This design was run with modified .lib files in place of the original ASAP7 PDK's. Gate delays, capacitances and power were changed (see the excerpt below), so these are not the results of the original ASAP7. The PDK's .lef, .gds and wire RC files are unchanged.

## src/rtl/dac_writer.sv

```systemverilog
// rtl/dac_writer.sv - 16-bit frame serial transmitter for the 12-bit output DAC
module dac_writer #(
    parameter int HALF_PERIOD = 10,
    parameter int IDLE_GAP    = 2
) (
    input  logic        clk,
    input  logic        reset,
    input  logic        write,
    input  logic [11:0] value,
    input  logic [1:0]  mode,
    output logic        cs,
    output logic        sclk,
    output logic        sdi,
    output logic        busy,
    output logic        write_done
);

    localparam int HW         = $clog2(HALF_PERIOD + 1);
    localparam int GAP_CYCLES = 2 * HALF_PERIOD * IDLE_GAP;
    localparam int GW         = $clog2(GAP_CYCLES + 1);

    // Counters count down to zero; reload values make each interval span exactly its length.
    localparam logic [HW-1:0] HALF_RELOAD = HW'(HALF_PERIOD - 1);
    localparam logic [GW-1:0] GAP_RELOAD  = GW'(GAP_CYCLES - 1);

    typedef enum logic [1:0] {
        S_IDLE  = 2'd0,
        S_SHIFT = 2'd1,
        S_GAP   = 2'd2
    } state_t;

    state_t          state_q, state_d;
    logic [15:0]     frame_q, frame_d;
    logic [HW-1:0]   half_cnt_q, half_cnt_d;
    logic [3:0]      bit_cnt_q, bit_cnt_d;
    logic [GW-1:0]   gap_cnt_q, gap_cnt_d;
    logic            cs_q, cs_d;
    logic            sclk_q, sclk_d;
    logic            busy_q, busy_d;
    logic            done_q, done_d;

    logic            half_end;
    logic            last_bit;
    logic            gap_end;
    logic            accept;

    assign half_end = (half_cnt_q == '0);
    assign last_bit = (bit_cnt_q == 4'd0);
    assign gap_end  = (gap_cnt_q == '0);
    // A new frame may start from idle, or on the very edge the inter-frame gap expires.
    assign accept   = write && ((state_q == S_IDLE) || ((state_q == S_GAP) && gap_end));

    // The MSB of the shift register drives the data line; it is cleared whenever no frame is active.
    assign sdi        = frame_q[15];
    assign cs         = cs_q;
    assign sclk       = sclk_q;
    assign busy       = busy_q;
    assign write_done = done_q;

    // State and datapath registers; reset puts the link into its idle, deselected state at once.
    always_ff @(posedge clk or negedge reset) begin
        if (!reset) begin
            state_q    <= S_IDLE;
            frame_q    <= '0;
            half_cnt_q <= '0;
            bit_cnt_q  <= '0;
            gap_cnt_q  <= '0;
            cs_q       <= 1'b1;
            sclk_q     <= 1'b1;
            busy_q     <= 1'b0;
            done_q     <= 1'b0;
        end else begin
            state_q    <= state_d;
            frame_q    <= frame_d;
            half_cnt_q <= half_cnt_d;
            bit_cnt_q  <= bit_cnt_d;
            gap_cnt_q  <= gap_cnt_d;
            cs_q       <= cs_d;
            sclk_q     <= sclk_d;
            busy_q     <= busy_d;
            done_q     <= done_d;
        end
    end

    // Next-state selection: a frame ends at the close of bit 0's low half.
    always_comb begin
        state_d = state_q;
        unique case (state_q)
            S_IDLE: begin
                if (accept) state_d = S_SHIFT;
            end
            S_SHIFT: begin
                if (half_end && !sclk_q && last_bit) state_d = S_GAP;
            end
            S_GAP: begin
                if (gap_end) state_d = accept ? S_SHIFT : S_IDLE;
            end
            default: state_d = S_IDLE;
        endcase
    end

    // Frame loading, bit timing and pin values for the next cycle.
    always_comb begin
        frame_d    = frame_q;
        half_cnt_d = half_cnt_q;
        bit_cnt_d  = bit_cnt_q;
        gap_cnt_d  = gap_cnt_q;
        cs_d       = cs_q;
        sclk_d     = sclk_q;
        busy_d     = busy_q;
        done_d     = 1'b0;

        if (accept) begin
            frame_d    = {2'b00, mode, value};
            half_cnt_d = HALF_RELOAD;
            bit_cnt_d  = 4'd15;
            cs_d       = 1'b0;
            sclk_d     = 1'b1;
            busy_d     = 1'b1;
        end else begin
            unique case (state_q)
                S_SHIFT: begin
                    if (!half_end) begin
                        half_cnt_d = half_cnt_q - 1'b1;
                    end else begin
                        half_cnt_d = HALF_RELOAD;
                        if (sclk_q) begin
                            // Mid-bit: falling edge, the DAC samples the stable data here.
                            sclk_d = 1'b0;
                        end else if (last_bit) begin
                            frame_d   = '0;
                            cs_d      = 1'b1;
                            sclk_d    = 1'b1;
                            done_d    = 1'b1;
                            gap_cnt_d = GAP_RELOAD;
                        end else begin
                            // Rising edge and data advance happen together.
                            frame_d   = {frame_q[14:0], 1'b0};
                            bit_cnt_d = bit_cnt_q - 4'd1;
                            sclk_d    = 1'b1;
                        end
                    end
                end
                S_GAP: begin
                    if (gap_end) begin
                        busy_d = 1'b0;
                    end else begin
                        gap_cnt_d = gap_cnt_q - 1'b1;
                    end
                end
                default: begin
                    cs_d   = 1'b1;
                    sclk_d = 1'b1;
                    busy_d = 1'b0;
                end
            endcase
        end
    end

endmodule

```

## config.mk

```make
export PLATFORM = asap7
export DESIGN_NAME = dac_writer
export DESIGN_NICKNAME = d
export VERILOG_FILES = /design/src/rtl/dac_writer.sv
export SDC_FILE = /design/constraint.sdc
export NUM_CORES = 1
export LEC_CHECK = 0
export BC_NLDM_LIB_FILES = /design/modified/asap7sc7p5t_AO_RVT_FF_nldm_211120.lib /design/modified/asap7sc7p5t_INVBUF_RVT_FF_nldm_220122.lib /design/modified/asap7sc7p5t_OA_RVT_FF_nldm_211120.lib /design/modified/asap7sc7p5t_SIMPLE_RVT_FF_nldm_211120.lib /design/modified/asap7sc7p5t_SEQ_RVT_FF_nldm_220123.lib
export BUFFER_PORTS_ARGS = -buffer_cell BUFx2_ASAP7_75t_R
export CORE_ASPECT_RATIO = 1.1
export CORE_MARGIN = 1.5
export CORE_UTILIZATION = 61
export CORNER = BC
export DETAILED_ROUTE_END_ITERATION = 16
export PLACE_DENSITY = 0.88
export SYNTH_ARGS = -nofsm -noshare
export SYNTH_HDL_FRONTEND = slang
export SYNTH_SLANG_ARGS = --single-unit
```

## constraint.sdc

```tcl
# times in ps, capacitances in fF
create_clock -name clk -period 320 [get_ports clk]
set_input_delay 32 -clock clk [delete_from_list [all_inputs] [get_ports clk]]
set_output_delay 32 -clock clk [all_outputs]
set_load 1 [all_outputs]
```

## asap7_excerpts/config.mk

```make
# From asap7/config.mk (excerpt)
# A value set with ?= is a default, which the design's own settings replace.
export DONT_USE_CELLS          = *x1p*_ASAP7* *xp*_ASAP7*
export DONT_USE_CELLS          += SDF* ICG*
export MIN_ROUTING_LAYER       ?= M2
export MIN_CLK_ROUTING_LAYER   ?= M4
export MAX_ROUTING_LAYER       ?= M7
```

## asap7_excerpts/tech.lef

```lef
# From asap7/lef/asap7_tech_1x_201209.lef (excerpt)
LAYER M2
  TYPE ROUTING ;
  DIRECTION HORIZONTAL ;
  WIDTH 0.018 ;
  PITCH 0.045 0.036 ;
END M2
LAYER M3
  TYPE ROUTING ;
  DIRECTION VERTICAL ;
  PITCH 0.036 ;
  WIDTH 0.018 ;
END M3
LAYER M4
  TYPE ROUTING ;
  DIRECTION HORIZONTAL ;
  PITCH 0.048 ;
  WIDTH 0.024 ;
END M4
LAYER M5
  TYPE ROUTING ;
  DIRECTION VERTICAL ;
  PITCH 0.048 ;
  WIDTH 0.024 ;
END M5
LAYER M6
  TYPE ROUTING ;
  DIRECTION HORIZONTAL ;
  PITCH 0.064 ;
  WIDTH 0.032 ;
END M6
LAYER M7
  TYPE ROUTING ;
  DIRECTION VERTICAL ;
  PITCH 0.064 ;
  WIDTH 0.032 ;
  TYPE ROUTING ;
  DIRECTION VERTICAL ;
END M7
# From asap7/lef/asap7sc7p5t_28_R_1x_220121a.lef (excerpt)
SITE asap7sc7p5t
  CLASS CORE ;
  SIZE 0.054 BY 0.270 ;
END asap7sc7p5t
```

## asap7_excerpts/setRC.tcl

```tcl
# From asap7/setRC.tcl (excerpt)
# Resistance in kohm and capacitance in fF, per um of wire. Final timing uses extracted values instead.
set_layer_rc -layer M2 -resistance 4.62311E-02 -capacitance 1.84542E-01
set_layer_rc -layer M3 -resistance 3.63251E-02 -capacitance 1.53955E-01
set_layer_rc -layer M4 -resistance 2.03083E-02 -capacitance 1.89434E-01
set_layer_rc -layer M5 -resistance 1.93005E-02 -capacitance 1.71593E-01
set_layer_rc -layer M6 -resistance 1.18619E-02 -capacitance 1.76146E-01
set_layer_rc -layer M7 -resistance 1.25311E-02 -capacitance 1.47030E-01
set_wire_rc -signal -resistance 3.23151E-02 -capacitance 1.73323E-01
set_wire_rc -clock -resistance 5.13971E-02 -capacitance 1.44549E-01
```

## asap7_excerpts/modified/cells.lib

```liberty
/* modified .lib: these are not the original PDK's values */
/* Excerpt of the modified library that the flow read. It holds, for a selection of cell families,
   the type with the most total area after synthesis (run 1). It also covers part of the worst setup
   path after synthesis (run 1). Delay tables are given for some arcs of that path, cut to the rows
   and columns near its slews and loads. Further tables are examples, with their first few index
   points only. Units and nominal conditions, the same in each file, are given once. Everything else
   is left out. */
/* /design/modified/asap7sc7p5t_AO_RVT_FF_nldm_211120.lib (modified) */
library (asap7sc7p5t_AO_RVT_FF_nldm_211120) {
  delay_model : table_lookup;
  capacitive_load_unit (1,ff);
  leakage_power_unit : "1pW";
  time_unit : "1ps";
  voltage_unit : "1V";
  input_threshold_pct_fall : 50;
  input_threshold_pct_rise : 50;
  nom_voltage : 0.77;
  output_threshold_pct_fall : 50;
  output_threshold_pct_rise : 50;
  slew_lower_threshold_pct_fall : 10;
  slew_lower_threshold_pct_rise : 10;
  slew_upper_threshold_pct_fall : 90;
  slew_upper_threshold_pct_rise : 90;
  lu_table_template (delay_template_7x7_x1) {
    variable_1 : input_net_transition;
    variable_2 : total_output_net_capacitance;
  }
  cell (AOI21x1_ASAP7_75t_R) {
    area : 0.11664;
    leakage_power () {
      value : 93.7194;
    }
    pin (Y) {
      direction : output;
      function : "(!A1 * !B) + (!A2 * !B)";
      timing () {
        related_pin : "A1";
        timing_sense : negative_unate;
        timing_type : combinational;
        cell_rise (delay_template_7x7_x1) {
          index_1 ("5, 10, 20");
          index_2 ("0.36, 0.72, 1.44");
          values ( \
            "4.29706, 5.04315, 6.4647", \
            "4.97401, 5.80343, 7.24961", \
            "5.90019, 6.85523, 8.5603" \
          );
        }
      }
    }
    pin (A1) {
      direction : input;
      capacitance : 1.1778;
    }
    pin (A2) {
      direction : input;
      capacitance : 1.03528;
    }
    pin (B) {
      direction : input;
      capacitance : 1.17954;
    }
  }
}
/* /design/modified/asap7sc7p5t_INVBUF_RVT_FF_nldm_220122.lib (modified) */
library (asap7sc7p5t_INVBUF_RVT_FF_nldm_211120) {
  lu_table_template (delay_template_7x7_x1) {
    variable_1 : input_net_transition;
    variable_2 : total_output_net_capacitance;
  }
  cell (BUFx2_ASAP7_75t_R) {
    area : 0.0729;
    leakage_power () {
      value : 54.7965;
    }
    pin (Y) {
      direction : output;
      function : "A";
      timing () {
        related_pin : "A";
        timing_sense : positive_unate;
        timing_type : combinational;
        cell_rise (delay_template_7x7_x1) {
          index_1 ("10, 20, 40");
          index_2 ("1.44, 2.88, 5.76, 11.52");
          values ( \
            "10.35, 12.011, 14.9656, 20.5518", \
            "12.3175, 13.9681, 16.9152, 22.5006", \
            "14.9887, 16.6925, 19.6493, 25.288" \
          );
        }
      }
    }
    pin (A) {
      direction : input;
      capacitance : 0.588583;
    }
  }
  cell (INVx1_ASAP7_75t_R) {
    area : 0.04374;
    leakage_power () {
      value : 41.4226;
    }
    pin (Y) {
      direction : output;
      function : "!A";
      timing () {
        related_pin : "A";
        timing_sense : negative_unate;
        timing_type : combinational;
        cell_rise (delay_template_7x7_x1) {
          index_1 ("5, 10");
          index_2 ("0.72, 1.44");
          values ( \
            "3.80956, 5.2581", \
            "4.89367, 6.49158" \
          );
        }
      }
    }
    pin (A) {
      direction : input;
      capacitance : 0.581159;
    }
  }
}
/* /design/modified/asap7sc7p5t_OA_RVT_FF_nldm_211120.lib (modified) */
library (asap7sc7p5t_OA_RVT_FF_nldm_211120) {
  lu_table_template (delay_template_7x7_x1) {
    variable_1 : input_net_transition;
    variable_2 : total_output_net_capacitance;
  }
  power_lut_template (power_template_7x7_x1) {
    variable_1 : input_transition_time;
    variable_2 : total_output_net_capacitance;
  }
  cell (OA21x2_ASAP7_75t_R) {
    area : 0.10206;
    pin (Y) {
      direction : output;
      function : "(A1 * B) + (A2 * B)";
      timing () {
        related_pin : "A1";
        timing_sense : positive_unate;
        timing_type : combinational;
        cell_rise (delay_template_7x7_x1) {
          index_1 ("10, 20, 40");
          index_2 ("1.44, 2.88");
          values ( \
            "13.8037, 15.8467", \
            "16.0653, 18.0873", \
            "19.38, 21.4526" \
          );
        }
      }
    }
    pin (A1) {
      direction : input;
      capacitance : 0.525603;
    }
    pin (A2) {
      direction : input;
      capacitance : 0.551216;
    }
    pin (B) {
      direction : input;
      capacitance : 0.540873;
    }
  }
  cell (OA31x2_ASAP7_75t_R) {
    area : 0.2187;
    leakage_power () {
      value : 120.636;
    }
    pin (Y) {
      direction : output;
      function : "(A1 * B1) + (A2 * B1) + (A3 * B1)";
      internal_power () {
        related_pin : "B1";
        when : "(!A1 * !A2 * A3)";
        rise_power (power_template_7x7_x1) {
          index_1 ("5, 10");
          index_2 ("1.44, 2.88");
          values ( \
            "0.2465, 0.254257", \
            "0.242449, 0.250074" \
          );
        }
      }
    }
    pin (A1) {
      direction : input;
      capacitance : 0.83033;
    }
    pin (A2) {
      direction : input;
      capacitance : 0.833991;
    }
    pin (A3) {
      direction : input;
      capacitance : 0.984886;
    }
    pin (B1) {
      direction : input;
      capacitance : 0.472739;
    }
  }
}
/* /design/modified/asap7sc7p5t_SIMPLE_RVT_FF_nldm_211120.lib (modified) */
library (asap7sc7p5t_SIMPLE_RVT_FF_nldm_250407) {
  lu_table_template (delay_template_7x7) {
    variable_1 : input_net_transition;
    variable_2 : total_output_net_capacitance;
  }
  power_lut_template (power_template_7x7) {
    variable_1 : input_transition_time;
    variable_2 : total_output_net_capacitance;
  }
  cell (AND3x1_ASAP7_75t_R) {
    area : 0.08748;
    cell_leakage_power : 72.865;
    leakage_power () {
      value : 72.865;
    }
    pin (Y) {
      direction : output;
      function : "(A * B * C)";
      internal_power () {
        related_pin : "C";
        rise_power (power_template_7x7) {
          index_1 ("5, 10, 20");
          index_2 ("0.72, 1.44");
          values ( \
            "0.474384, 0.487266", \
            "0.460396, 0.473139", \
            "0.447417, 0.455754" \
          );
        }
      }
    }
    pin (A) {
      direction : input;
      capacitance : 0.685988;
    }
    pin (B) {
      direction : input;
      capacitance : 0.643069;
    }
    pin (C) {
      direction : input;
      capacitance : 0.677688;
    }
  }
  cell (AND4x1_ASAP7_75t_R) {
    area : 0.10206;
    pin (Y) {
      direction : output;
      function : "(A * B * C * D)";
      timing () {
        related_pin : "D";
        timing_sense : positive_unate;
        timing_type : combinational;
        cell_rise (delay_template_7x7) {
          index_1 ("10, 20, 40");
          index_2 ("0.72, 1.44");
          values ( \
            "24.7941, 28.0246", \
            "25.959, 29.1891", \
            "27.5675, 30.8775" \
          );
        }
      }
    }
    pin (A) {
      direction : input;
      capacitance : 0.69047;
    }
    pin (B) {
      direction : input;
      capacitance : 0.644552;
    }
    pin (C) {
      direction : input;
      capacitance : 0.642717;
    }
    pin (D) {
      direction : input;
      capacitance : 0.661559;
    }
  }
  cell (AND5x2_ASAP7_75t_R) {
    area : 0.2916;
    pin (Y) {
      direction : output;
      function : "(A * B * C * D * E)";
      timing () {
        related_pin : "D";
        timing_sense : positive_unate;
        timing_type : combinational;
        cell_rise (delay_template_7x7) {
          index_1 ("10, 20, 40");
          index_2 ("5.76, 11.52");
          values ( \
            "41.127, 51.2866", \
            "42.9093, 53.0722", \
            "45.6121, 55.8398" \
          );
        }
      }
    }
    pin (A) {
      direction : input;
      capacitance : 1.14096;
    }
    pin (B) {
      direction : input;
      capacitance : 1.09053;
    }
    pin (C) {
      direction : input;
      capacitance : 1.12391;
    }
    pin (D) {
      direction : input;
      capacitance : 1.08894;
    }
    pin (E) {
      direction : input;
      capacitance : 1.07664;
    }
  }
  cell (NAND2x1_ASAP7_75t_R) {
    area : 0.08748;
    cell_leakage_power : 63.5298;
    leakage_power () {
      value : 63.5298;
    }
    pin (Y) {
      direction : output;
      function : "(!A) + (!B)";
      timing () {
        related_pin : "A";
        timing_sense : negative_unate;
        timing_type : combinational;
        cell_rise (delay_template_7x7) {
          index_1 ("5, 10");
          index_2 ("0.72, 1.44");
          values ( \
            "8.37534, 10.5378", \
            "10.1455, 12.3209" \
          );
        }
      }
    }
    pin (A) {
      direction : input;
      capacitance : 1.19767;
    }
    pin (B) {
      direction : input;
      capacitance : 1.19941;
    }
  }
  cell (NOR3x2_ASAP7_75t_R) {
    area : 0.2916;
    cell_leakage_power : 67.8813;
    leakage_power () {
      value : 67.8813;
    }
    pin (Y) {
      direction : output;
      function : "(!A * !B * !C)";
      timing () {
        related_pin : "A";
        timing_sense : negative_unate;
        timing_type : combinational;
        cell_rise (delay_template_7x7) {
          index_1 ("5, 10");
          index_2 ("1.44, 2.88, 5.76");
          values ( \
            "8.52628, 11.1044, 16.0275", \
            "10.2316, 12.8215, 17.7671" \
          );
        }
      }
    }
    pin (A) {
      direction : input;
      capacitance : 3.04549;
    }
    pin (B) {
      direction : input;
      capacitance : 2.97721;
    }
    pin (C) {
      direction : input;
      capacitance : 2.76347;
    }
  }
  cell (OR4x1_ASAP7_75t_R) {
    area : 0.10206;
    cell_leakage_power : 84.6797;
    leakage_power () {
      value : 84.6797;
    }
    pin (Y) {
      direction : output;
      function : "(A) + (B) + (C) + (D)";
      timing () {
        related_pin : "A";
        timing_sense : positive_unate;
        timing_type : combinational;
        cell_rise (delay_template_7x7) {
          index_1 ("5, 10, 20");
          index_2 ("0.72, 1.44");
          values ( \
            "7.45113, 8.98959", \
            "8.51577, 10.0561", \
            "9.98334, 11.5544" \
          );
        }
      }
    }
    pin (A) {
      direction : input;
      capacitance : 0.499267;
    }
    pin (B) {
      direction : input;
      capacitance : 0.46637;
    }
    pin (C) {
      direction : input;
      capacitance : 0.465374;
    }
    pin (D) {
      direction : input;
      capacitance : 0.479137;
    }
  }
  cell (TIEHIx1_ASAP7_75t_R) {
    area : 0.04374;
    cell_leakage_power : 0.994573;
    leakage_power () {
      value : 0.994573;
    }
    pin (H) {
      direction : output;
      function : "1";
    }
  }
  cell (XOR2x2_ASAP7_75t_R) {
    area : 0.16038;
    cell_leakage_power : 206.613;
    leakage_power () {
      value : 206.613;
    }
    pin (Y) {
      direction : output;
      function : "(A * !B) + (!A * B)";
      timing () {
        related_pin : "A";
        timing_sense : non_unate;
        timing_type : combinational;
        cell_rise (delay_template_7x7) {
          index_1 ("5, 10, 20");
          index_2 ("1.44, 2.88");
          values ( \
            "29.5733, 32.8831", \
            "31.4519, 34.7669", \
            "34.7189, 38.0368" \
          );
        }
      }
    }
    pin (A) {
      direction : input;
      capacitance : 1.10537;
    }
    pin (B) {
      direction : input;
      capacitance : 1.20073;
    }
  }
}
/* /design/modified/asap7sc7p5t_SEQ_RVT_FF_nldm_220123.lib (modified) */
library (asap7sc7p5t_SEQ_RVT_FF_nldm_220123) {
  lu_table_template (delay_template_7x7) {
    variable_1 : input_net_transition;
    variable_2 : total_output_net_capacitance;
  }
  power_lut_template (passive_power_template_7x1) {
    variable_1 : input_transition_time;
  }
  cell (DFFASRHQNx1_ASAP7_75t_R) {
    area : 0.37908;
    leakage_power () {
      value : 169.697;
    }
    pin (QN) {
      direction : output;
      function : "IQN";
      timing () {
        related_pin : "CLK";
        timing_sense : non_unate;
        timing_type : rising_edge;
        cell_rise (delay_template_7x7) {
          index_1 ("5, 10");
          index_2 ("1.44, 2.88, 5.76");
          values ( \
            "45.7377, 52.3251, 63.2612", \
            "47.4611, 54.0517, 64.9856" \
          );
        }
      }
    }
    pin (CLK) {
      direction : input;
      capacitance : 0.493089;
      internal_power () {
        when : "(!D * !RESETN * !SETN * !QN)";
        rise_power (passive_power_template_7x1) {
          index_1 ("5, 10, 20");
          values ( \
            "0.50175, 0.49449, 0.487458" \
          );
        }
      }
    }
    pin (D) {
      direction : input;
      capacitance : 0.61096;
    }
    pin (RESETN) {
      direction : input;
      capacitance : 0.786851;
    }
    pin (SETN) {
      direction : input;
      capacitance : 1.14117;
    }
    ff (IQN,IQNN) {
      clear : "!SETN";
      clocked_on : "CLK";
      next_state : "!D";
      preset : "!RESETN";
    }
  }
}
```

The following results are with the modified .lib, not the original.
Yosys cells after proc, flatten, opt, wreduce, memory -nomap -nowiden
Index checks and enable logic that the tools add are counted.

Output and inout port bits: 5. Bits of input ports: 17. Register bits after elaboration: 36.

Add/subtract/negate cells: 3. Mux-type cells: 40. Reduce and logical (&&, ||, !) cells: 20. Bitwise logic cells: 1. Equality and inequality tests: 17.

Operator list (number): 2-to-1 mux 16 bit (5); 2-to-1 mux 4 bit (8); 2-to-1 mux 6 bit (4); != test 2 bit, second input constant (9); 2-to-1 mux 1 bit (15); != test 3 bit, second input constant (4); case mux 6 bit (2 select lines) (1); logical NOT 4 bit (2); AND reduction 4 bit (2); subtractor 4 x 1 -> 4 bit, second input constant (2); logical NOT 6 bit (1); 2-to-1 mux 2 bit (3); case mux 1 bit (2 select lines) (3); case mux 2 bit (3 select lines) (1); AND reduction 3 bit (2); AND reduction 6 bit (1); nonzero test 2 bit (3); subtractor 6 x 1 -> 6 bit, second input constant (1); logical AND 1 bit (4); != test 2 x 1 -> 1 bit, second input constant (2); AND reduction 2 bit (2); equality test 2 x 1 -> 1 bit, second input constant (1); equality test 2 bit, second input constant (1); logical NOT 2 bit (1); 3 further kinds (3).

Longest topological paths before layout
Gate-level depths: netlist (run 1).

Depth after elaboration: 7. Depth in mapped cells: 7.

Least setup slack after synthesis (run 1)
Ideal clock, no wire load.

Path type: register to register. Start point: reg half_cnt_q[2]. End point: reg bit_cnt_q[2]. Arrival: 183.4 ps. Setup slack: 120.2 ps. Required time: 303.6 ps. Cell stages (with the launch flop): 6. Path buffers: 1. Cell sequence: DFFASRHQNx1 -> AND5x2 -> AND3x2 -> BUFx2 -> AND4x1 -> OA21x2.

Word-level cells in the longest chain between the ends: 3.

RTL lines: start, declared (RTL line 34) `logic [HW-1:0] half_cnt_q, half_cnt_d;`; start signal, assigned (RTL line 75) `half_cnt_q <= half_cnt_d;`; logical NOT 4 bit (RTL line 47) `assign half_end = (half_cnt_q == '0);`; nonzero test 2 bit (no source line); AND reduction 4 bit (no source line); end signal, assigned (RTL line 76) `bit_cnt_q <= bit_cnt_d;`; end, declared (RTL line 35) `logic [3:0] bit_cnt_q, bit_cnt_d;`.

Every way passes these cells. A chain may end at the register's enable or synchronous reset.

Worst setup path in the final report (run 1)
Start point: reg gap_cnt_q[2]. End point: reg frame_q[0].

Word-level cells in the longest chain between the ends: 6.

RTL lines: start, declared (RTL line 36) `logic [GW-1:0] gap_cnt_q, gap_cnt_d;`; start signal, assigned (RTL line 77) `gap_cnt_q <= gap_cnt_d;`; logical NOT 6 bit * (RTL line 49) `assign gap_end = (gap_cnt_q == '0);`; logical AND 1 bit * (RTL line 51) `assign accept = write && ((state_q == S_IDLE) || ((state_q == S_GAP) && gap_end));`; logical OR 1 bit * (RTL line 51); logical AND 1 bit * (RTL line 51); != test 2 x 1 -> 1 bit (no source line) or nonzero test 2 bit (tied branches); AND reduction 3 bit (no source line); end signal, assigned (RTL line 74) `frame_q <= frame_d;`; end, declared (RTL line 33) `logic [15:0] frame_q, frame_d;`.

Every way passes the cells marked *; elsewhere a longest branch is shown, timed or not.

The excerpt's cells in the synthesized netlist (run 1)
Cells by type: DFFASRHQNx1 (number 36, area of all instances 13.647 µm²); OA31x2 (number 13, area of all instances 2.843 µm²); AND3x1 (number 22, area of all instances 1.925 µm²); OR4x1 (number 16, area of all instances 1.633 µm²); INVx1 (number 36, area of all instances 1.575 µm²); BUFx2 (number 11, area of all instances 0.802 µm²); NAND2x1 (number 9, area of all instances 0.787 µm²); AND4x1 (number 7, area of all instances 0.714 µm²); AOI21x1 (number 6, area of all instances 0.700 µm²); AND5x2 (number 1, area of all instances 0.292 µm²); NOR3x2 (number 1, area of all instances 0.292 µm²); OA21x2 (number 2, area of all instances 0.204 µm²); XOR2x2 (number 1, area of all instances 0.160 µm²); TIEHIx1 (number 1, area of all instances 0.044 µm²); types not in the excerpt (22) (number 58, area of all instances 6.342 µm²); total (number 220, area of all instances 31.959 µm²).

Cell delays on the worst setup path before layout (run 1)
Ideal clock, no wire load.

Path type: register to register. Clock arrival at the launching flip-flop: 0.0 ps.

Arc by arc: DFFASRHQNx1 (timing arc CLK->QN, edge in and out rise->rise, slew at the input 0.0 ps, load capacitance 4.06 fF, arc delay 55.1 ps); AND5x2 (timing arc D->Y, edge in and out rise->rise, slew at the input 38.6 ps, load capacitance 3.96 fF, arc delay 42.2 ps); AND3x2 (timing arc C->Y, edge in and out rise->rise, slew at the input 22.4 ps, load capacitance 4.81 fF, arc delay 32.8 ps); BUFx2 (timing arc A->Y, edge in and out rise->rise, slew at the input 22.9 ps, load capacitance 4.78 fF, arc delay 16.3 ps); AND4x1 (timing arc D->Y, edge in and out rise->rise, slew at the input 12.6 ps, load capacitance 0.52 fF, arc delay 24.2 ps); OA21x2 (timing arc A1->Y, edge in and out rise->rise, slew at the input 10.9 ps, load capacitance 0.61 fF, arc delay 12.8 ps).

Arrival: 183.4 ps. Required time: 303.6 ps. Setup slack: 120.2 ps.

The following results are with the modified .lib, not the original.
==> results of run 1 <==
==> synthesized netlist by cell type, types with 3 or more instances <==
cell type and n:
DFFASRHQNx1 36, INVx1 36, AND3x1 22, AND2x2 20, OR4x1 16, OA31x2 13
BUFx2 11, NAND2x1 9, AND4x1 7, AO21x1 7, AOI21x1 6, OAI21x1 4
AO32x1 3
==> worst paths after layout <==
check / start / end / slack [ps] / cells after the start
worst max-delay path: gap_cnt_q[2] / frame_q[0] / 71 / 4
worst min-delay path: reset / frame_q[0] / 6 / 1
worst max register to register: gap_cnt_q[2] / frame_q[0] / 71 / 4
worst min register to register: cs / cs / 40 / 1
max in group asynchronous: reset / sclk / 262 / 1
min in group clk: value[0] / frame_q[0] / 7 / 2
==> routing by layer <==
layer  wire length (µm)  track usage, %  up-vias  share of wire [%]
M5                   20            2.40        0                3.7
M7                    0               0        -                  0
M2                  194            14.9     1169                 36
M1                    -               -      842                  -
M6                    0               0        0                  0
M3                  264            12.5      158                 49
M4                   59            1.69       24                 11
==> through the flow <==
stage | hold slack, ps | utilization (%)
3_5_place_dp | 38.9 | 71.5
4_1_cts | 6.77 | 73.5
2_1_floorplan | 2.86 | -
3_3_place_gp | 38.8 | 71.5
5_1_grt | 5.08 | 73.5
6_report | 5.85 | 73.5
==> state kept, by name (all words and copies together) (netlist names) <==
name and count:
write_done 1, gap_cnt_q 6, state_q 2, frame_q 16, bit_cnt_q 4, busy 1
half_cnt_q 4, cs 1, sclk 1
==> layout by cell type, fill, tap and decap left out, types with 3 or more instances in the layout <==
cell         netlist  routed
OA31x2            13      13
TIEHIx1            1      36
AND4x1             7       7
NAND2x1            9       9
OR4x1             16      16
AO32x1             3       3
INVx1             36      36
OAI21x1            4       4
AO21x1             7       7
DFFASRHQNx1       36      36
AND2x2            20      20
AOI21x1            6       6
BUFx2             11      26
AND3x1            22      22
==> power groups by stage <==
stage | combinational [W] | sequential [W] | clock [W]
4_1_cts | 0.000299 | 0.000376 | 0.000187
3_5_place_dp | 0.000298 | 0.000382 | 0
5_1_grt | 0.000310 | 0.000379 | 0.000193
6_report | 0.000299 | 0.000375 | 0.000187
3_3_place_gp | 0.000294 | 0.000381 | 0
2_1_floorplan | 0.000267 | 0.000379 | 0
==> cells by family after synthesis <==
logic type                Yosys count
AOI/OAI and AO/OA                  48
xor gates and xnor gates            1
buffers and inverters              49
DFF                                36
other                               1
and+or+nand+nor                    85
==> worst max-delay path, cell delays in order (launching register included) <==
cell and delay (ps):
DFFASRHQNx1 63, AND4x1 52, AND4x2 53, NOR3x2 48, AO22x2 24
==> final cells by class <==
class                   instances  area [µm²]
flip-flops and latches         36        13.6
tie cells                      36        1.57
repair buffers                 23        1.71
inverters                      36        1.57
multi-input cells             134        15.7
well taps                      54        1.57
clock buffers                   8        1.01
fillers                       234        13.3
==> out/results.ini, run 1 <==
[route]
drt-wirelength-per-cell_um=1.65
vias=2193
remaining_drc_errors=0
wl_um=539
vias_per_cell=6.71
drt_iter0_drc=81
antenna_left=0
drt_pre_antenna_iters=2

[cells_and_area]
design_area_um2=36.7
fin_cells=327
antenna_cells=0
layout.nets=289
drive_above_1_share_pct=28.6
syn_to_final_growth_pct=15.0

[pwr]
p_comb_share_pct=34.7
p_leak_nw=18.3
p_seq_share_pct=43.6
p_switching_w=0.000200
total_power_w=0.000861
switching_share_pct=23.2
internal-power_w=0.000661
power_density_nw_per_um2=23400
clockPowerShare_pct=21.7
ir_worst_vdd_mv=4.85

[global_routing]
grt-ovfl-total=0
grt_pass1_vias=1980
grt_pass1_wl_um=890
grt_usage_pct=6.45
grt_max_degree=37

[critical_path]
cp-start-kind=flip-flop
required_ps=344
worstSetupPathType=flip-flop to flip-flop
crit_fanout=16
endpoint_kind=flip-flop
arrival_ps=273

[floorplan]
core_area_um2=50.0
ios=22
rows=27
dieArea_um2=105
die_w_um=9.90
die-height_um=10.6
start_util_pct=63.9

[logic_synthesis]
yosysSeqAreaShare_pct=42.7
synth_fa_ha_area_share_pct=0
ys_types=36
async_flop_share_pct=100
avgSynthCellArea_um2=0.145
yosys_warnings=1
synthXorXnorAreaFrac_pct=0.502
synth-main-ff-cell=DFFASRHQNx1
synthTopCellsByArea=DFFASRHQNx1, OA31x2, AND3x1, AND2x2, OR4x1
yosysTopAreaCell=DFFASRHQNx1
netlist_instances=220
synth-seq-cells=36
synthesis.area_um2=32.0
synth.top_cell.area_share_pct=42.7
synthSimpleGateAreaFrac_pct=26.2
synth_comb_area_leader=simple AND/OR/NAND/NOR gates
synth_compound_area_share_pct=22.3

[clock_network]
clk_pin_slew_ps=18
cts-resized-gates=0
clkLatencyLatePin_ps=28
cts_root_buffer=BUFx2
hold_buffers=0
post-cts-setup-buffers=0
clock-sinks=36
cts_tree=built
cts_buffer_depth=2
numCtsBuffers=5
h-tree-depth=2

[sta]
fin_crit_sh_pct=77.8
setup_violations=0
skew_ps=2.61
fmax_mhz=4020
relSlewSlack_pct=71.9
worst_slew_pin_slew_ps=90.0
setup_slack_ps=71.0
slew_violations=0
hold_viol=0
fin_tns_setup_ps=0
layout_min_cycle_time_ps=249
rsz0062_at_grt=no

[run_status]
outcome=complete, no violations

[placement]
dp_hpwl_um=389
dpl_cell_area_um2=35.7
dp_slack_ps=75.3
placedCellCount=319
gp_congestion=0.510
numPortBuffers=21

[hold_path]
min_path_type=input pin to async pin

[job]
maxCapViolCount=0

Note: power is estimated with default switching activity, not from simulation.
==> inputs of run 2 (changes only) <==
- ABC_AREA: default -> 1
- CORE_UTILIZATION: 61 -> 60
- PLACE_DENSITY: 0.88 -> 0.87
- clock period: 320 -> 260 ps (I/O delays scaled with it)
The following results are with the modified .lib, not the original.
==> run 2 against run 1 <==
Effect of this change:
- first-iteration DRC count is 70% lower
- via count increased by 4.4%
- largest power group unchanged
- clock power fell by 24%
- critical endpoint unchanged
- die area is 7.4% higher
==> out/results.ini, run 2 <==
[cells_and_area]
largest_register_ffs=16
regArea_um2=13.6
largestRegisters=frame_q x16, gap_cnt_q x6
fin_cells=371
multi_input_area_um2=17.0
nFillCells=313
largest_register=frame_q
final_common_cell=INVx1
syn_to_final_growth_pct=12.8
mostFrequentLayoutCells=INVx1, AOI21x1, DFFASRHQNx1, TIEHIx1, BUFx2
drive_above_1_share_pct=23.6
layout.nets=329
antenna_cells=0

[route]
drt-wirelength-per-cell_um=1.51
wl_um=559
vias_per_cell=6.17
vias=2289
drt_pre_antenna_iters=2
remaining_drc_errors=0
antenna_left=0
drt_iter0_drc=24

[critical_path]
arrival_ps=203
crit_fanout=16
required_ps=271
reg2reg_from=state_q[1]
cp_slowest_cell=DFFASRHQNx1
endpoint_kind=flip-flop
critPathMaxStageDelay_ps=66
reg2reg_depth=5
r2r_slack_ps=68
path_cells=NAND2x2, INVx1, BUFx3, AO21x1, OAI22x1
worstSetupPathType=flip-flop to flip-flop
cp-start-kind=flip-flop
cp-endpoint=frame_q[0]
worstSetupStartpoint=state_q[1]
r2r-end=frame_q[0]

[logic_synthesis]
avgSynthCellArea_um2=0.135
netlist_top_cells_count=INVx1, AOI21x1, DFFASRHQNx1
synthXorXnorAreaFrac_pct=0.924
yosys_warnings=1
yosysTopAreaCell=DFFASRHQNx1
synthesis.area_um2=34.7
async_flop_share_pct=100
synth_compound_area_share_pct=32.6
synth-seq-cells=36
synthTopCellsByArea=DFFASRHQNx1, AOI21x1, AOI211x1, OAI21x1, INVx1
synthSimpleGateAreaFrac_pct=15.5
synth_most_common_cell=INVx1
synth_fa_ha_area_share_pct=0
ys_types=27
synth.top_cell.area_share_pct=39.3
yosysSeqAreaShare_pct=39.3
synth_comb_area_leader=compound AO/OA/AOI/OAI gates
synth-main-ff-cell=DFFASRHQNx1
netlist_instances=258

[floorplan]
rows=29
dieArea_um2=113
start_util_pct=61.3
ios=22
die-height_um=11.0
core_area_um2=56.7
die_w_um=10.3

[sta]
fin_tns_setup_ps=0
setup_violations=0
fin_crit_sh_pct=73.8
hold_viol=0
fmax_mhz=5210
slew_violations=0
holdWs_ps=1.62
setup_slack_ps=68.1
worst_slew_pin_slew_ps=84.9
skew_ps=3.02
rsz0062_at_grt=no
relSlewSlack_pct=73.5
layout_min_cycle_time_ps=192

[pwr]
power_density_nw_per_um2=9310
ir_worst_vdd_mv=2.40
p_leak_nw=21.6

[global_routing]
grt-ovfl-total=0
grt_usage_pct=6.55
grt_pass1_vias=2137
grt_max_degree=37
grt_pass1_wl_um=958

[clock_network]
cts-resized-gates=0
clk_pin_slew_ps=18
numCtsBuffers=5
clock-sinks=36
cts_root_buffer=BUFx2
hold_buffers=0
clkLatencyLatePin_ps=27
post-cts-setup-buffers=0
h-tree-depth=2
cts_tree=built
cts_buffer_depth=2

[placement]
numPortBuffers=21
dp_hpwl_um=433
dp_slack_ps=69.9
gp_congestion=0.546
placedCellCount=362

[hold_path]
min_path_type=input pin to async pin

[job]
maxCapViolCount=0

[run_status]
outcome=complete, no violations

-- run 2: metrics by stage --
step	area, µm²	power [W]	util [%]
global placement	38.5	0.000227	67.9
detailed placement	38.5	0.000227	67.9
CTS	39.1	0.000365	69.0
finish	39.2	0.000365	69.1
global route	39.2	0.000372	69.1
floorplan	36.3	0.000214	-
-- run 2: final cells by class --
| class | count | area share [%] |
|---|---|---|
| Clock inverter | 2 | 0.223 |
| Tie cell | 36 | 4.02 |
| Sequential cell | 36 | 34.8 |
| Inverter | 59 | 6.96 |
| Tap cell | 58 | 4.32 |
| Clock buffer | 6 | 1.38 |
| Timing Repair Buffer | 25 | 4.76 |
| Multi-Input combinational cell | 149 | 43.5 |
-- run 2: cells by family (layout without fill, tap and decap cells) --
family | after synthesis | count (layout)
other cells | 1 | 36
xor+xnor | 2 | 2
buf+inv | 72 | 92
compound gates | 91 | 91
simple gates | 56 | 56
flops | 36 | 36
-- run 2: how the worst min path moves through the flow --
stage                     slack, ps  cells after the start          to  startpoint
after floorplan                  -3                      0          cs       reset
after global placement           31                      3  frame_q[0]    value[0]
after detailed placement         32                      3  frame_q[0]    value[0]
after CTS                       0.3                      3  frame_q[0]    value[0]
after global routing            0.6                      3  frame_q[2]    value[2]
final                             2                      1  frame_q[5]       reset
-- run 2: per-layer routing --
metal	vias to the layer above	GRT usage [%]	routed length (µm)
M1	896	-	-
M2	1247	14.7	195
M3	125	13.2	285
M4	21	1.89	53
M5	0	2.07	23
M6	0	0	0
M7	-	0	0
-- run 2: power breakdown --
part           switching, W  internal (W)
Combinational     0.0000106    0.00000750
Clock             0.0000665     0.0000764
Sequential                0      0.000204
Total             0.0000772      0.000288
-- run 2: critical path: cells and delay by family, from the launching register on --
kind / cells / cell delay, ps
flip-flops: 1 / 66
AO/OA/AOI/OAI: 2 / 35
AND/OR/NAND/NOR: 1 / 26
buffers and inverters: 2 / 44
==> inputs of run 3 (changes only) <==
- CORE_UTILIZATION: 60 -> 54
- PLACE_DENSITY: 0.87 -> 0.83
- clock period: 260 -> 175 ps (I/O delays scaled with it)
The following results are with the modified .lib, not the original.
==> run 3 against run 2 <==
Effect of this change:
- core utilization is 0.26 points lower
- setup slack lost 65 ps
- non-clock buffer count is 33 higher
- power increased by 87%
- clock power is 140% higher
- combinational power up 110%
- critical path depth is 2 higher
- critical path type unchanged
- cell area grew 8.4%
- highest routed layer unchanged
- sequential power up 48%
- largest cell class unchanged
- die area grew 7.9%
==> out/results.ini, run 3 (same netlist as run 2, synthesis figures left out) <==
[run_status]
outcome=complete, no violations

[cells_and_area]
fin_cells=406
antenna_cells=0
mostFrequentLayoutCells=INVx1, BUFx2, AOI21x1, DFFASRHQNx1, TIEHIx1
largestRegisters=frame_q x16, gap_cnt_q x6
final_common_cell=INVx1
layout.nets=362
largest_register_ffs=16
largest_register=frame_q
drive_above_1_share_pct=31.5
syn_to_final_growth_pct=22.3

[route]
drt_pre_antenna_iters=2
wl_m4_um=42
drt-wirelength-per-cell_um=1.49
vias=2401
m3WireLength_um=323
antenna_left=0
wl_um=603
vias_per_cell=5.91
drt_iter0_drc=61
wl_m2_um=213
remaining_drc_errors=0

[sta]
hold_viol=0
slew_violations=0
setup_violations=0
fin_tns_setup_ps=0
fmax_mhz=5820
layout_min_cycle_time_ps=172
rsz0062_at_grt=no
worst_slew_pin_slew_ps=52.0
holdWs_ps=0.656
skew_ps=2.85
fin_crit_sh_pct=98.2
relSlewSlack_pct=83.7

[hold_path]
whs_path_depth=4
holdPathEnd=frame_q[6]
hp-start=value[6]
min_path_type=input pin to flip-flop

[critical_path]
arrival_ps=184
cpLargestDelayFamily=flip-flops
cp.depth=7
worstSetupPathType=flip-flop to flip-flop
path_cells=NAND2x2, OR3x1, AOI21x1, BUFx6f, AO21x1, BUFx3, OAI22x1
reg2reg_depth=7
critPathMaxStageDelay_ps=59
worst-path-buf-inv=2
cp_slowest_cell=DFFASRHQNx1
crit_fanout=19
endpoint_kind=flip-flop
r2r_slack_ps=3
cp-start-kind=flip-flop
required_ps=187
r2r-end=frame_q[0]
reg2reg_from=gap_cnt_q[1]

[pwr]
total_power_w=0.000682
power_density_nw_per_um2=16100
internal-power_w=0.000561
p_comb_share_pct=5.6
clockPowerShare_pct=50.1
p_seq_share_pct=44.3
ir_worst_vdd_mv=5.75
p_leak_nw=24.1
p_switching_w=0.000121
switching_share_pct=17.8

[clock_network]
cts_buffer_depth=2
cts-resized-gates=0
h-tree-depth=2
cts_root_buffer=BUFx2
clock-sinks=36
clk_pin_slew_ps=19
numCtsBuffers=5
cts_tree=built
clkLatencyLatePin_ps=28
post-cts-setup-buffers=0

[placement]
numPortBuffers=21
placedCellCount=384
gp_congestion=0.526
dp_hpwl_um=465

[global_routing]
grt_max_degree=22
grt_usage_pct=6.37
grt_pass1_wl_mm=1.02
grt-ovfl-total=0
grt_pass1_vias=2317

[floorplan]
ios=22
start_util_pct=56.3
rows=30
die_w_um=10.6
core_area_um2=61.7
dieArea_um2=121
die-height_um=11.4

[job]
maxCapViolCount=0

run 3: per-layer routing:
metal / up-vias / global-route usage, % / share of wire [%]
M1: 962 / - / -
M2: 1320 / 13.5 / 35
M3: 95 / 13.6 / 54
M4: 24 / 1.77 / 7.0
M5: 0 / 1.99 / 4.0
M6: 0 / 0 / 0
M7: - / 0 / 0
run 3: worst max path at each step:
| stage | start | endpoint | slack, ps |
|---|---|---|---|
| after floorplan | state_q[1] | bit_cnt_q[1] | 1 |
| after global placement | gap_cnt_q[1] | busy | 13 |
| after detailed placement | gap_cnt_q[1] | busy | 10 |
| after CTS | gap_cnt_q[1] | busy | 6 |
| after global routing | gap_cnt_q[1] | busy | 0.02 |
| final | gap_cnt_q[1] | frame_q[0] | 3 |
run 3: power groups by stage:
stage,clock [W],sequential (W),combinational [W]
final,0.000342,0.000302,0.0000384
after detailed placement,0,0.000311,0.0000274
after CTS,0.000345,0.000302,0.0000372
after floorplan,0,0.000311,0.00000719
after global routing,0.000352,0.000302,0.0000404
after global placement,0,0.000311,0.0000274
run 3: metrics by stage:
| step | setup slack, ps | util (%) | area (µm²) |
|---|---|---|---|
| 2_1_floorplan | 1.24 | - | 36.3 |
| 3_3_place_gp | 13.2 | 65.6 | 40.5 |
| 3_5_place_dp | 9.59 | 65.6 | 40.5 |
| 4_1_cts | 5.95 | 68.8 | 42.4 |
| 5_1_grt | 0.0150 | 68.9 | 42.5 |
| 6_report | 3.16 | 68.9 | 42.5 |
run 3: layout make-up:
class	count	area, µm²
repair buffers	58	4.74
tie cells	36	1.57
fillers	346	19.2
flip-flops and latches	36	13.6
well taps	60	1.75
inverters	59	2.73
clock buffers	8	1.01
multi-input cells	149	17.0
run 3: tightest hold or removal path, cell delays in order:
cell	delay (ps)
BUFx2	7
BUFx2	9
AOI21x1	5
OAI21x1	5
run 3: what timing repair did:
action	4_1_cts	5_1_grt
hold endpoints to repair	29	1
endpoints found under the setup margin	0	0
hold buffers	13	1
